File: config.mk
export PLATFORM = ihp-sg13g2
export DESIGN_NAME = ccu_ar_snoop_router
export DESIGN_NICKNAME = d
export VERILOG_FILES = /design/src/rtl/ccu_ar_snoop_router.sv
export SDC_FILE = /design/constraint.sdc
export NUM_CORES = 1
export LEC_CHECK = 0
export ABC_AREA = 1
export BUFFER_PORTS_ARGS = -buffer_cell sg13g2_buf_2
export CAP_MARGIN = 25
export CORE_MARGIN = 17
export CORE_UTILIZATION = 36
export CTS_CLUSTER_SIZE = 5
export DETAILED_ROUTE_END_ITERATION = 8
export PLACE_DENSITY_LB_ADDON = 0.25
export SETUP_SLACK_MARGIN = 0.02
export SYNTH_ARGS = -nofsm -noshare
export SYNTH_HDL_FRONTEND = slang
export SYNTH_SLANG_ARGS = --single-unit
File: constraint.sdc
create_clock -name clk_i -period 2.24 [get_ports clk_i]
set_clock_uncertainty 0.15 [all_clocks]
set_input_delay 0.336 -clock clk_i [delete_from_list [all_inputs] [get_ports clk_i]]
set_output_delay 0.336 -clock clk_i [all_outputs]
set_load 0.02 [all_outputs]
File: src/rtl/ccu_ar_snoop_router.sv
// ccu_ar_snoop_router: per-master AR decode and steering to SNP / BYP / ERR paths,
// with R-beat merge back to the cached master.
// An ID-agnostic outstanding counter locks the active path so responses never interleave.
// Optional feature macro: CCU_AR_ROUTER_STATS_EN adds saturating per-path AR counters.

package ccu_ar_snoop_router_pkg;
  localparam int unsigned IdW  = 4;
  localparam int unsigned LenW = 8;

  localparam logic [1:0] DOM_NSH   = 2'b00;
  localparam logic [1:0] DOM_INNER = 2'b01;
  localparam logic [1:0] DOM_OUTER = 2'b10;
  localparam logic [1:0] DOM_SYS   = 2'b11;

  typedef struct packed {
    logic [IdW-1:0]  id;
    logic [31:0]     addr;
    logic [LenW-1:0] len;
    logic [2:0]      size;
    logic [1:0]      burst;
    logic [1:0]      domain;
    logic [3:0]      snoop;
    logic [1:0]      bar;
  } ar_chan_t;

  typedef struct packed {
    logic [IdW-1:0] id;
    logic [63:0]    data;
    logic [3:0]     resp;
    logic           last;
  } r_chan_t;

  typedef struct packed {
    logic     aw_valid;
    logic     w_valid;
    logic     b_ready;
    ar_chan_t ar;
    logic     ar_valid;
    logic     r_ready;
  } req_t;

  typedef struct packed {
    logic    aw_ready;
    logic    w_ready;
    logic    b_valid;
    logic    ar_ready;
    r_chan_t r;
    logic    r_valid;
  } resp_t;

  typedef struct packed {
    logic [3:0] snoop_trs;
    logic       accepts_dirty;
  } snoop_info_t;

  typedef enum logic [1:0] {PATH_SNP = 2'd0, PATH_BYP = 2'd1, PATH_ERR = 2'd2} path_e;
endpackage

module ccu_ar_snoop_router
  import ccu_ar_snoop_router_pkg::*;
#(
  parameter int unsigned MaxTrans = 4,
  parameter type slv_req_t  = req_t,
  parameter type slv_resp_t = resp_t,
  parameter type axi_req_t  = req_t,
  parameter type axi_resp_t = resp_t
) (
  input  logic        clk_i,
  input  logic        rst_ni,
  input  slv_req_t    slv_req_i,
  output slv_resp_t   slv_resp_o,
  output axi_req_t    snp_req_o,
  input  axi_resp_t   snp_resp_i,
  output snoop_info_t snp_info_o,
  output axi_req_t    byp_req_o,
  input  axi_resp_t   byp_resp_i
`ifdef CCU_AR_ROUTER_STATS_EN
  ,
  output logic [31:0] stat_snp_o,
  output logic [31:0] stat_byp_o,
  output logic [31:0] stat_err_o
`endif
);

  localparam int unsigned     CntW   = $clog2(MaxTrans + 1);
  localparam logic [CntW-1:0] CntMax = CntW'(MaxTrans);

  typedef enum logic {ERR_IDLE, ERR_R} err_state_e;

  path_e           dec_path, path_q;
  snoop_info_t     dec_info;
  logic [CntW-1:0] cnt_q;
  err_state_e      state_q, state_d;
  logic [IdW-1:0]  err_id_q;
  logic [LenW-1:0] err_len_q, beat_q;
  logic            lock_ok, ar_hs, r_last_hs, err_ar_hs, err_r_hs, err_r_valid;
  logic            unused_in;

  // AW/W/B are not part of this block; keep them visibly consumed.
  assign unused_in = ^{slv_req_i.aw_valid, slv_req_i.w_valid, slv_req_i.b_ready,
                       snp_resp_i.aw_ready, snp_resp_i.w_ready, snp_resp_i.b_valid,
                       byp_resp_i.aw_ready, byp_resp_i.w_ready, byp_resp_i.b_valid};

  // Decode the incoming AR into a destination path and snoop info
  always_comb begin
    dec_path = PATH_ERR;
    dec_info = '0;
    dec_info.snoop_trs = slv_req_i.ar.snoop;
    if (!slv_req_i.ar.bar[0]) begin
      case (slv_req_i.ar.snoop)
        4'b0000: begin
          if (slv_req_i.ar.domain == DOM_NSH || slv_req_i.ar.domain == DOM_SYS)
            dec_path = PATH_BYP;
          else
            dec_path = PATH_SNP;
        end
        4'b0001, 4'b0111: begin
          dec_path               = PATH_SNP;
          dec_info.accepts_dirty = 1'b1;
        end
        4'b0010, 4'b0011: dec_path = PATH_SNP;
        default:          dec_path = PATH_ERR;
      endcase
    end
  end

  assign snp_info_o = dec_info;

  // A new AR may only join the path already in flight, and never beyond MaxTrans.
  assign lock_ok = rst_ni && (cnt_q == '0 || path_q == dec_path) && (cnt_q < CntMax);

  // AR steering and R merge; everything not explicitly routed stays 0
  always_comb begin
    snp_req_o  = '0;
    byp_req_o  = '0;
    slv_resp_o = '0;
    snp_req_o.ar       = slv_req_i.ar;
    byp_req_o.ar       = slv_req_i.ar;
    snp_req_o.ar_valid = slv_req_i.ar_valid && lock_ok && dec_path == PATH_SNP;
    byp_req_o.ar_valid = slv_req_i.ar_valid && lock_ok && dec_path == PATH_BYP;
    case (dec_path)
      PATH_SNP: slv_resp_o.ar_ready = lock_ok && snp_resp_i.ar_ready;
      PATH_BYP: slv_resp_o.ar_ready = lock_ok && byp_resp_i.ar_ready;
      default:  slv_resp_o.ar_ready = lock_ok && state_q == ERR_IDLE;
    endcase
    case (path_q)
      PATH_SNP: begin
        slv_resp_o.r       = snp_resp_i.r;
        slv_resp_o.r_valid = snp_resp_i.r_valid;
        snp_req_o.r_ready  = slv_req_i.r_ready;
      end
      PATH_BYP: begin
        slv_resp_o.r       = byp_resp_i.r;
        slv_resp_o.r_valid = byp_resp_i.r_valid;
        byp_req_o.r_ready  = slv_req_i.r_ready;
      end
      default: begin
        slv_resp_o.r.id    = err_id_q;
        slv_resp_o.r.resp  = 4'b0010;
        slv_resp_o.r.last  = (beat_q == err_len_q);
        slv_resp_o.r_valid = err_r_valid;
      end
    endcase
    if (!rst_ni) begin
      slv_resp_o.r_valid = 1'b0;
      snp_req_o.r_ready  = 1'b0;
      byp_req_o.r_ready  = 1'b0;
    end
  end

  assign ar_hs     = slv_req_i.ar_valid && slv_resp_o.ar_ready;
  assign r_last_hs = slv_resp_o.r_valid && slv_req_i.r_ready && slv_resp_o.r.last;
  assign err_ar_hs = ar_hs && dec_path == PATH_ERR;
  assign err_r_hs  = err_r_valid && slv_req_i.r_ready;

  // Path lock and outstanding counter; simultaneous AR and R-last cancel out
  always_ff @(posedge clk_i or negedge rst_ni) begin
    if (!rst_ni) begin
      path_q <= PATH_SNP;
      cnt_q  <= '0;
    end else begin
      if (ar_hs) path_q <= dec_path;
      if (ar_hs && !r_last_hs)
        cnt_q <= cnt_q + CntW'(1);
      else if (!ar_hs && r_last_hs && cnt_q != '0)
        cnt_q <= cnt_q - CntW'(1);
    end
  end

  // Error responder state register
  always_ff @(posedge clk_i or negedge rst_ni) begin
    if (!rst_ni) state_q <= ERR_IDLE;
    else         state_q <= state_d;
  end

  // Error responder next state: one burst of SLVERR beats per accepted ERR AR
  always_comb begin
    state_d     = state_q;
    err_r_valid = 1'b0;
    case (state_q)
      ERR_IDLE: if (err_ar_hs) state_d = ERR_R;
      ERR_R: begin
        err_r_valid = 1'b1;
        if (err_r_hs && beat_q == err_len_q) state_d = ERR_IDLE;
      end
      default: state_d = ERR_IDLE;
    endcase
  end

  // Error responder burst bookkeeping
  always_ff @(posedge clk_i or negedge rst_ni) begin
    if (!rst_ni) begin
      err_id_q  <= '0;
      err_len_q <= '0;
      beat_q    <= '0;
    end else if (err_ar_hs) begin
      err_id_q  <= slv_req_i.ar.id;
      err_len_q <= slv_req_i.ar.len;
      beat_q    <= '0;
    end else if (err_r_hs) begin
      beat_q <= beat_q + LenW'(1);
    end
  end

`ifdef CCU_AR_ROUTER_STATS_EN
  // Per-path AR handshake counters, saturating at all-ones
  always_ff @(posedge clk_i or negedge rst_ni) begin
    if (!rst_ni) begin
      stat_snp_o <= '0;
      stat_byp_o <= '0;
      stat_err_o <= '0;
    end else if (ar_hs) begin
      case (dec_path)
        PATH_SNP: if (stat_snp_o != '1) stat_snp_o <= stat_snp_o + 32'd1;
        PATH_BYP: if (stat_byp_o != '1) stat_byp_o <= stat_byp_o + 32'd1;
        default:  if (stat_err_o != '1) stat_err_o <= stat_err_o + 32'd1;
      endcase
    end
  end
`endif

endmodule

==> results of run 1 <==
-- worst register-to-register path, stage by stage, from the launching register on --
cell	delay, ns
sg13g2_dfrbpq_1	0.23
sg13g2_buf_1	0.15
sg13g2_inv_1	0.09
sg13g2_nand2_1	0.06
sg13g2_nand2_1	0.05
sg13g2_nand2_2	0.06
sg13g2_nand2_2	0.04
sg13g2_nand3_1	0.14
sg13g2_nor2b_2	0.09
sg13g2_inv_2	0.04
sg13g2_nor2_2	0.16
sg13g2_buf_1	0.18
sg13g2_mux2_1	0.18
-- sequential cells by signal, indices dropped and copies added (netlist names) --
signal / flops
state_q: 1
cnt_q: 3
beat_q: 8
err_len_q: 8
path_q: 2
err_id_q: 4
-- cells in the final DEF (no fill, tap or decap), drive strengths merged, types with 7 or more instances in the layout --
cell    Yosys  layout
nand3      18      18
xor2        8       8
nor3        9       9
o21ai      71      71
dfrbpq     26      26
nand2     103     103
nor2b       7       7
mux2       12      12
tielo       1       9
inv        85      87
buf       145     334
nor2       18      18
-- logic make-up (layout without fill, tap and decap cells) --
group                     Yosys count  after routing  share of synthesized area
muxes                              12             12                     0.0416
and+or+nand+nor                   164            164                      0.251
AOI/OAI and AO/OA                  77             77                      0.134
xor gates and xnor gates           13             13                     0.0358
buffers and inverters             230            421                      0.295
DFF                                26             26                      0.241
other                               1              9                    0.00138
-- per-stage QoR --
step / setup WS, ns / utilization
after detailed placement: 0.279 / 0.509
after floorplan: 0.563 / -
after global placement: 0.333 / 0.509
after CTS: 0.318 / 0.515
after global routing: 0.165 / 0.515
final: 0.324 / 0.515
-- per-layer routing --
metal | share of wire | vias up | global-route usage | routed length, µm
Metal1 | - | 1892 | - | -
Metal2 | 0.48 | 1677 | 0.225 | 9330
Metal3 | 0.51 | 53 | 0.182 | 9940
Metal4 | 0.017 | 0 | 0.00228 | 326
Metal5 | 0 | - | 0 | 0
-- report_power, final --
group / internal, mW / switching [mW] / total (mW)
sequential: 0.898 / 0.0999 / 0.997
clock: 0.0852 / 0.0952 / 0.181
combinational: 0.728 / 1.12 / 1.84
-- final timing paths --
kind,from,to,slack [ns],cells after the start
max in group asynchronous,rst_ni,cnt_q[1]$_DFFE_PN0P_,1.25,3
worst min register to register,err_id_q[3]$_DFFE_PN0P_,err_id_q[3]$_DFFE_PN0P_,0.17,1
worst max register to register,path_q[1]$_DFFE_PN0P_,err_len_q[3]$_DFFE_PN0P_,0.52,12
worst min-delay path,err_id_q[3]$_DFFE_PN0P_,err_id_q[3]$_DFFE_PN0P_,0.17,1
min in group asynchronous,rst_ni,beat_q[5]$_DFFE_PN0P_,0.19,1
worst max-delay path,path_q[1]$_DFFE_PN0P_,slv_resp_o[37],0.32,8
-- layout make-up --
class / count / share of cell area
Timing Repair Buffer: 329 / 0.404
Multi-Input combinational cell: 266 / 0.336
Sequential cell: 26 / 0.175
Inverter: 85 / 0.0644
Clock buffer: 5 / 0.00998
Tie cell: 9 / 0.00898
Clock inverter: 2 / 0.00150
==> results, run 1 <==
- The flow ran to the end, and the final reports show no timing, DRC or antenna violations.
- The count of buffer and inverter cells on the critical path is 5.
- The count of buffers from port buffering is 294.
- The clock network latency to the later pin of the worst-skew pair is 0.19 ns.
- The first detailed-routing pass ran for 4 iterations.
- Synthesis instantiated 28 different standard cells from the library.
- The total wire length after detailed routing is 19600 µm.
- The power per unit of standard cell area is 416 nW/µm².
- Setup violations remaining at the end of the flow were counted as 0.
- The path type of the worst min-delay path is reg2reg.
- The worst IR drop on VDD is 20.5 mV.
- The overall power is 3.02 mW.
- The detailed-placement wirelength estimate is 17800 µm.
- The core footprint is 14100 µm².
- TritonCTS built the clock tree.
- On the final layout, the worst hold slack is 0.170 ns.
- The required time reported for the critical path endpoint is 1.75 ns.
- The transition at the pin with the smallest max-transition slack is 0.219 ns.
- The number of sinks on the clock net is 26.
- The worst setup path is launched from a flip-flop.
- The number of H-tree levels is 2.
- The finished cells cover 7270 µm².
- In the final design database the tool counted 942 nets.
- The die covers 24100 µm².
- The detail-routed net length per standard cell is 27.1 µm.
- The post-cts hold buffer count is 0.
- By count the netlist is led by sg13g2_buf_1, sg13g2_nand2_1, sg13g2_inv_1, sg13g2_o21ai_1, sg13g2_dfrbpq_1.
- The leakage power of the design is 474 nW.
- Using the TritonRoute via totals, the vias-per-cell ratio works out to 5.02.
- The share of synthesized area occupied by flip-flops and latches is 0.241.
- Of the cells placed in the final design, the portion with a size suffix greater than 1 is 0.438.
- In the finished design, the share of the clock period the worst path needs comes to 0.855.
- For this run, the slowest stage of the critical path takes 0.23 ns.
- The via count of the first global-routing pass is 3560.
- The critical path goes through buf_1, nor2_1, buf_2, buf_1, buf_1, nand2_1, o21ai_1, buf_2.
- The maximum count of clock buffers along a single path is 2.
- The number of setup buffers added after CTS is 0.
- The cell class contributing the biggest share of worst-path delay is buffers and inverters.
- The number of vias after detailed routing is 3622.
- From bottom edge to top edge, the die measures 155 µm.
- The repair_antennas step left the layout with diodes totalling 0.
- The sum of negative setup slack is 0 ns.
- The clock tree root driver cell is sg13g2_buf_4.
- The filler cells instantiated in the layout total 860.
- The detailed router finished its first iteration with 180 violations.
- The most frequent cell on the critical path is sg13g2_buf_1.
- After synthesis the netlist holds a flip-flop and latch count of 26.
- The number of gates resized after CTS was 0.
- The slowest stage of the critical path is the sg13g2_dfrbpq_1 cell.
- The type of destination of the critical path is an output pin.
- The placed cell count is 715.
- The total area of sequential cells is 1270 µm².
- Summed over all layers, the global routing overflow is 0.
- The max-capacitance violation count is 0.
- For this run, the number of standard cells in the final layout without fillers is 722.
- The standard cell area after detailed placement is 7190 µm².
- In the post-synthesis netlist, the biggest area contributors are sg13g2_dfrbpq_1, sg13g2_buf_1, sg13g2_nand2_1, sg13g2_o21ai_1, sg13g2_inv_1.
- After layout, the minimum clock period comes to 1.92 ns.
- The number of max-fanout violations in the final report was 0.
- The count of nets left with antenna violations once routing finished came out at 0.
- Buffers inserted during clock tree synthesis total 5.
- Compared with the post-synthesis result, the final layout area differs by 37.8%.
- The width of the chip is 155 µm.
- Among all cell types in the netlist, the one instantiated most often is sg13g2_buf_1.
- The first global-routing pass estimated 27000 µm of wire.
- The worst setup path is of the reg2out kind.
- For this run, the leading register cell type out of synthesis is sg13g2_dfrbpq_1.
- The cell taking the most area after synthesis is sg13g2_dfrbpq_1.
- Based on the critical path, the design can be clocked at up to 0.522 GHz.
- The number of tap cells inserted is 0.
- Headroom to the max-slew limit came out at 0.913.
- The top-level port count is 427.
- Clock-pin slew was measured on the worst setup and hold paths at 0.04 ns.
- The number of rows in the core area is 31.
- The final-report hold violation count was 0.
- The final RePlAce weighted congestion is 0.563.
- The total routing usage reported by global routing is 0.101.
- The area share of the largest cell type after synthesis is 0.241.
- For this run, the number of Yosys warnings is 1.
- The final routed DRC violation total is 0.
- The final count of pins violating max slew is 0.
- Dividing the synthesized area by the synthesized cell count gives 10.1 µm².
- Entering global routing, the biggest net connects 9 pins.
- The worst endpoint data arrival time is 1.43 ns.
- The initial antenna violation count is 0.
- Summing all multi-input logic gate instances after layout gives 2440 µm².
- The post-synthesis instance area is 5280 µm².
- The effective utilization at floorplan is 0.374.
- The largest fanout on the critical path is 8.
- The instance count of the mapped netlist is 523.
- Setup repair after global routing left no endpoint under its margin.
Power figures use the tool's default switching activity.
==> run 2, diff against run 1 <==
- PLACE_DENSITY_LB_ADDON: 0.25 -> 0.05
==> results, run 2 (same netlist as run 1, synthesis figures left out) <==
- The run finished with clean final reports.
- The initial antenna violation count is 0.
- The final routed DRC violation total is 0.
- The clock tree root driver cell is sg13g2_buf_4.
- The worst IR drop on VDD is 6.48 mV.
- The most numerous cell type found on the critical path is sg13g2_buf_1.
- For the worst setup path, the data arrival time is 1.48 ns.
- By startpoint and endpoint, the worst setup path is classified as reg2out.
- The leakage power of the design is 467 nW.
- In this run the remaining antenna-violating nets after routing total 0.
- The worst setup slack after placement is 0.234 ns.
- After the last flow step, the layout net total stands at 938.
- Gates resized during post-CTS repair numbered 0.
- The post-cts hold buffer count is 0.
- The end point of the worst hold path is err_id_q[3]$_DFFE_PN0P_.
- Clock latency on the worst-skew pair, taken at its later pin, is 0.19 ns.
- The power per unit of standard cell area is 417 nW/µm².
- The kind of start point of the critical path is a flip-flop.
- Measured along the y axis, the die boundary spans 155 µm.
- The count of buffers from port buffering is 294.
- Clock-pin slew was measured on the worst setup and hold paths at 0.04 ns.
- Tap insertion was completed with 0 tapcells.
- At the end of the flow the core is filled with cells to 0.512.
- Excluding fillers, the count of instances in the completed layout stands at 718.
- The floorplan has 31 rows.
- The number of cells on the worst hold path is 1.
- The number of vias after detailed routing is 3554.
- The transition at the pin with the smallest max-transition slack is 0.292 ns.
- The total area inside the core boundary comes to 14100 µm².
- The area growth from synthesis to final layout is 37.0%.
- The maximum number of pins on one net before global-route repair is 9.
- In this run the post-CTS setup repair buffer count came out at 0.
- The path type of the worst min-delay path is reg2reg.
- The worst path needs 1.97 ns of the cycle, external delays included.
- The startpoint of the lowest-slack hold path is err_id_q[3]$_DFFE_PN0P_.
- Once placement finished, the instance area stood at 7150 µm².
- The number of vias per cell is 4.95.
- The number of H-tree levels is 2.
- The worst hold-check slack is 0.171 ns.
- Of the available clock period, the critical path in the final layout requires 0.880.
- The worst register-to-register path ends at cnt_q[2]$_DFFE_PN0P_.
- Setup repair after global routing left no endpoint under its margin.
- The via count of the first global-routing pass came to 3476.
- The library cells used most frequently in the layout, excluding fill and tap cells, are sg13g2_buf_2, sg13g2_nand2_1, sg13g2_inv_1.
- The tool flagged a number of max-cap violations equal to 0.
- The slowest cell on the critical path is sg13g2_dfrbpq_1.
- The number of antenna repair diodes is 0.
- The largest registers in the layout are beat_q: 8 flops, err_len_q: 8 flops, err_id_q: 4 flops.
- The most common cell after layout, fill and taps aside is sg13g2_buf_2.
- The fraction of layout instances using a drive strength above 1 is 0.442.
- The final cell area excluding filler cells is 7230 µm².
- For flop-to-flop paths, the worst setup slack is 0.50 ns.
- For this run the aggregate overflow at the end of global routing stands at 0.
- The required time reported for the critical path endpoint is 1.75 ns.
- The detail-routed net length per standard cell is 27.8 µm.
- The largest fanout on the critical path is 8.
- The final RePlAce weighted congestion is 0.565.
- Summed over all layers, the routed wires come to 19900 µm.
- The width of the chip is 155 µm.
- In this design, the stage delay of the slowest critical-path cell is 0.25 ns.
- Setup violations remaining at the end of the flow were counted as 0.
- The die outline area is 24100 µm².
- The number of iterations in the first detailed-routing pass is 6.
- Headroom to the max-slew limit came out at 0.884.
- Counting the buffers created by CTS gives 5.
- Once routing completed, OpenROAD measured the worst setup slack at 0.270 ns.
- The final count of pins violating max slew was 0.
- TritonCTS built the clock tree.
- Detailed placement finished with a half-perimeter wire length of 18100 µm.
- The global-route wire length before repair is 27400 µm.
- The number of max-fanout violations in the final report is 0.
- The first-iteration detailed-routing DRC count is 177.
- In the final timing run, aggregate negative setup slack is 0 ns.
- In this run, placement finished with an instance count of 711.
- 427 I/O pins were placed.
- The achievable clock frequency is 0.508 GHz.
- The overall power is 3.02 mW.
- The clock passes through at most 2 buffers.
- For this run, the total global-route usage over all layers was measured as 0.103.
- The origin of the critical flop-to-flop path is path_q[1]$_DFFE_PN0P_.
- The number of sinks on the clock net is 26.
- The number of cells traversed by the worst register-to-register path is 12.
- The critical path goes through nor2_2, inv_1, buf_1, buf_1, o21ai_1, buf_2.
- The effective utilization at floorplan is 0.374.
- The type of destination of the critical path is an output pin.
- The final-report hold violation count is 0.
run 2: cell types whose count changed in the layout (fill, tap and decap cells not counted):
cell,change
sg13g2_buf_1,-5
sg13g2_buf_2,+2
sg13g2_buf_8,-1
run 2: worst max path at each step:
stage	startpoint	end	slack, ns	cells past startpoint
CTS	path_q[1]$_DFFE_PN0P_	slv_resp_o[50]	0.19	6
global route	path_q[1]$_DFFE_PN0P_	slv_resp_o[50]	0.08	6
floorplan	slv_req_i[6]	err_len_q[0]$_DFFE_PN0P_	0.56	13
global placement	slv_req_i[6]	err_len_q[0]$_DFFE_PN0P_	0.27	14
detailed placement	slv_req_i[7]	err_len_q[0]$_DFFE_PN0P_	0.23	14
finish	path_q[1]$_DFFE_PN0P_	slv_resp_o[50]	0.27	6
run 2: power breakdown:
part	internal [mW]	switching (mW)	total, mW
clock network	0.0852	0.0958	0.181
registers	0.898	0.105	1.00
logic	0.722	1.11	1.83
run 2: area by class of cell:
| class | count | area (µm²) |
|---|---|---|
| fill | 904 | 6890 |
| timing repair buffer | 325 | 2900 |
| multi-input combinational | 266 | 2440 |
| sequential | 26 | 1270 |
| inverter | 85 | 468 |
| clock buffer | 5 | 72.6 |
| tie | 9 | 65.3 |
| clock inverter | 2 | 10.9 |
run 2: per-layer routing:
metal,wire length (µm),up-vias,global-route usage
Metal3,9800,50,0.180
Metal1,-,1880,-
Metal5,5,-,0
Metal2,9900,1622,0.238
Metal4,228,2,0.00209
run 2: worst max-delay path: cells and delay by family, from the launching register on:
| kind | cells | cell delay, ns |
|---|---|---|
| buffers and inverters | 4 | 0.69 |
| flip-flops | 1 | 0.25 |
| AND/OR/NAND/NOR | 1 | 0.19 |
| AO/OA/AOI/OAI | 1 | 0.15 |
==> run 3, diff against run 2 <==
- CELL_PAD_IN_SITES_DETAIL_PLACEMENT: unset -> 0
- CELL_PAD_IN_SITES_GLOBAL_PLACEMENT: unset -> 1
- CORE_UTILIZATION: 36 -> 21
==> results, run 3 (same netlist as run 1, synthesis figures left out) <==
- The flow ran to the end, and the final reports show no timing, DRC or antenna violations.
- The number of tap cells inserted is 0.
- The required time reported for the critical path endpoint is 1.75 ns.
- Setup repair after global routing left no endpoint under its margin.
- From synthesis to final layout, the design area changed by 38.1%.
- The largest fanout on the critical path is 8.
- The final-report hold violation count came to 0.
- The type of the worst setup path is reg2out.
- The maximum count of clock buffers along a single path is 2.
- Data on the critical path arrives at its endpoint at 1.45 ns.
- From left edge to right edge, the die measures 193 µm.
- The final routed DRC violation total is 0.
- After global routing the overflow that remains totals 0.
- Once the clock tree was built, the resizer swapped 0 gates to a different size.
- For this run, the total global-route usage over all layers was measured as 0.0679.
- The power per unit of standard cell area is 428 nW/µm².
- The area taken by multi-input logic gates is 2440 µm².
- The max-capacitance violation count is 0.
- After routing, the total negative slack on setup checks comes to 0 ns.
- The transition at the pin with the smallest max-transition slack is 0.258 ns.
- The number of iterations in the first detailed-routing pass is 4.
- The worst IR drop on VDD is 2.31 mV.
- The number of hold buffers added after CTS was 0.
- Setup slack on the critical path of the routed design comes to 0.303 ns.
- The final RePlAce weighted congestion is 0.497.
- The origin of the critical flop-to-flop path is path_q[1]$_DFFE_PN0P_.
- Counting every sink on the clock net gives 26.
- Of the available clock period, the critical path in the final layout requires 0.865.
- The routed layout has 3470 vias.
- The number of antenna repair diodes is 0.
- The number of rows in the core area is 41.
- Across the whole layout, storage elements account for 1270 µm².
- The detail-routed net length per standard cell is 28.6 µm.
- The library cell used most frequently in the layout, excluding fill and tap cells, is sg13g2_buf_2.
- The initial antenna violation count is 0.
- The wire-length estimate of the detail-placed layout is 18700 µm.
- The achievable clock frequency is 0.516 GHz.
- The clock tree root driver cell is sg13g2_buf_8.
- Leaving out fill and tap cells, the most frequent cells in the layout are sg13g2_buf_2, sg13g2_nand2_1, sg13g2_inv_1.
- TritonCTS created 5 clock buffers.
- The number of nets in the final layout is 940.
- The core footprint is 24500 µm².
- The end point of the worst hold path is err_id_q[0]$_DFFE_PN0P_.
- The detail route stage leaves a number of antenna-violating nets equal to 0.
- The worst setup slack after placement is 0.212 ns.
- Once the clock tree was built, the setup fixing pass inserted 0 buffers.
- The kind of start point of the critical path is a flip-flop.
- The global-route wire length before repair is 28100 µm.
- The endpoint identified for the worst register-to-register timing path is cnt_q[2]$_DFFE_PN0P_.
- The tightest slew margin relative to the limit is 0.897.
- The number of max-fanout violations in the final report is 0.
- The path class of the tightest hold or removal check is reg2reg.
- The final count of pins violating max slew is 0.
- The worst register-to-register path has a depth of 12.
- The clock tree synthesis step divided the H-tree into 2 levels.
- The worst setup slack for register-to-register paths is 0.48 ns.
- The top-level port count is 427.
- The leakage power of the design is 1100 nW.
- Dividing the detail-routed via count by the number of cells gives 4.82.
- The via count of the first global-routing pass is 3582.
- The final count of negative-setup-slack endpoints is 0.
- The share of the core filled with cells is 0.298.
- The effective utilization at floorplan is 0.216.
- The CTS tree is built.
- The count of buffers from port buffering is 294.
- In the final layout, the share of cells above drive strength 1 is 0.440.
- The clock network latency to the later pin of the worst-skew pair is 0.14 ns.
- The layout filler cell count is 1788.
- The floorplan step defined a die boundary enclosing 37100 µm².
- The maximum number of pins on one net before global-route repair is 9.
- Counting I/O delays and the setup requirement, the final critical path takes 1.94 ns.
- The first-iteration detailed-routing DRC count is 99.
- STA classifies the critical path endpoint as an output pin.
- The number of cells on the worst hold path is 1.
- The largest registers in the layout are beat_q: 8 flops, err_len_q: 8 flops, err_id_q: 4 flops.
- The startpoint of the lowest-slack hold path is err_id_q[0]$_DFFE_PN0P_.
- Wires add up to 20600 µm.
- The die is 193 µm tall.
- After clock tree synthesis, the clock-pin slew on the worst setup and hold paths is 0.03 ns.
## run 3: per-stage QoR
| step | total power [mW] | std cells | instance area, µm² | hold WS, ns |
|---|---|---|---|---|
| 2_1_floorplan | 2.14 | 531 | 5340 | 0.146 |
| 3_3_place_gp | 2.88 | 713 | 7160 | 0.159 |
| 3_5_place_dp | 2.87 | 713 | 7160 | 0.161 |
| 4_1_cts | 3.16 | 720 | 7290 | 0.172 |
| 5_1_grt | 3.35 | 720 | 7290 | 0.181 |
| 6_report | 3.12 | 720 | 7290 | 0.169 |
## run 3: worst max path at each step
stage | startpoint | to | depth (start not counted)
floorplan | slv_req_i[6] | err_len_q[0]$_DFFE_PN0P_ | 13
global placement | slv_req_i[6] | err_len_q[4]$_DFFE_PN0P_ | 14
detailed placement | slv_req_i[6] | err_len_q[4]$_DFFE_PN0P_ | 11
CTS | path_q[1]$_DFFE_PN0P_ | slv_resp_o[57] | 7
global route | path_q[1]$_DFFE_PN0P_ | slv_resp_o[63] | 7
finish | path_q[1]$_DFFE_PN0P_ | slv_resp_o[57] | 7
## run 3: layout make-up
type | instances | share of cell area
clock buffers | 5 | 0.0162
clock inverters | 2 | 0.00149
inverters | 85 | 0.0642
multi-input cells | 266 | 0.335
flip-flops and latches | 26 | 0.175
tie cells | 9 | 0.00896
repair buffers | 327 | 0.399
## run 3: worst max-delay path, cell delays in order, from the launching register on
cell,delay (ns)
sg13g2_dfrbpq_1,0.24
sg13g2_nor2_2,0.19
sg13g2_inv_1,0.20
sg13g2_buf_2,0.16
sg13g2_buf_1,0.14
sg13g2_buf_1,0.14
sg13g2_o21ai_1,0.10
sg13g2_buf_2,0.12
## run 3: power by group
group | total (mW) | switching (mW) | internal, mW
Sequential | 1.00 | 0.103 | 0.900
Combinational | 1.83 | 1.11 | 0.726
Clock | 0.281 | 0.113 | 0.168
Total | 3.12 | 1.32 | 1.79
## run 3: routing by layer
layer | vias to the layer above | wire [µm] | track usage
Metal5 | - | 0 | 0
Metal4 | 0 | 234 | 0.00240
Metal3 | 34 | 9920 | 0.118
Metal2 | 1548 | 10400 | 0.155
Metal1 | 1888 | - | -
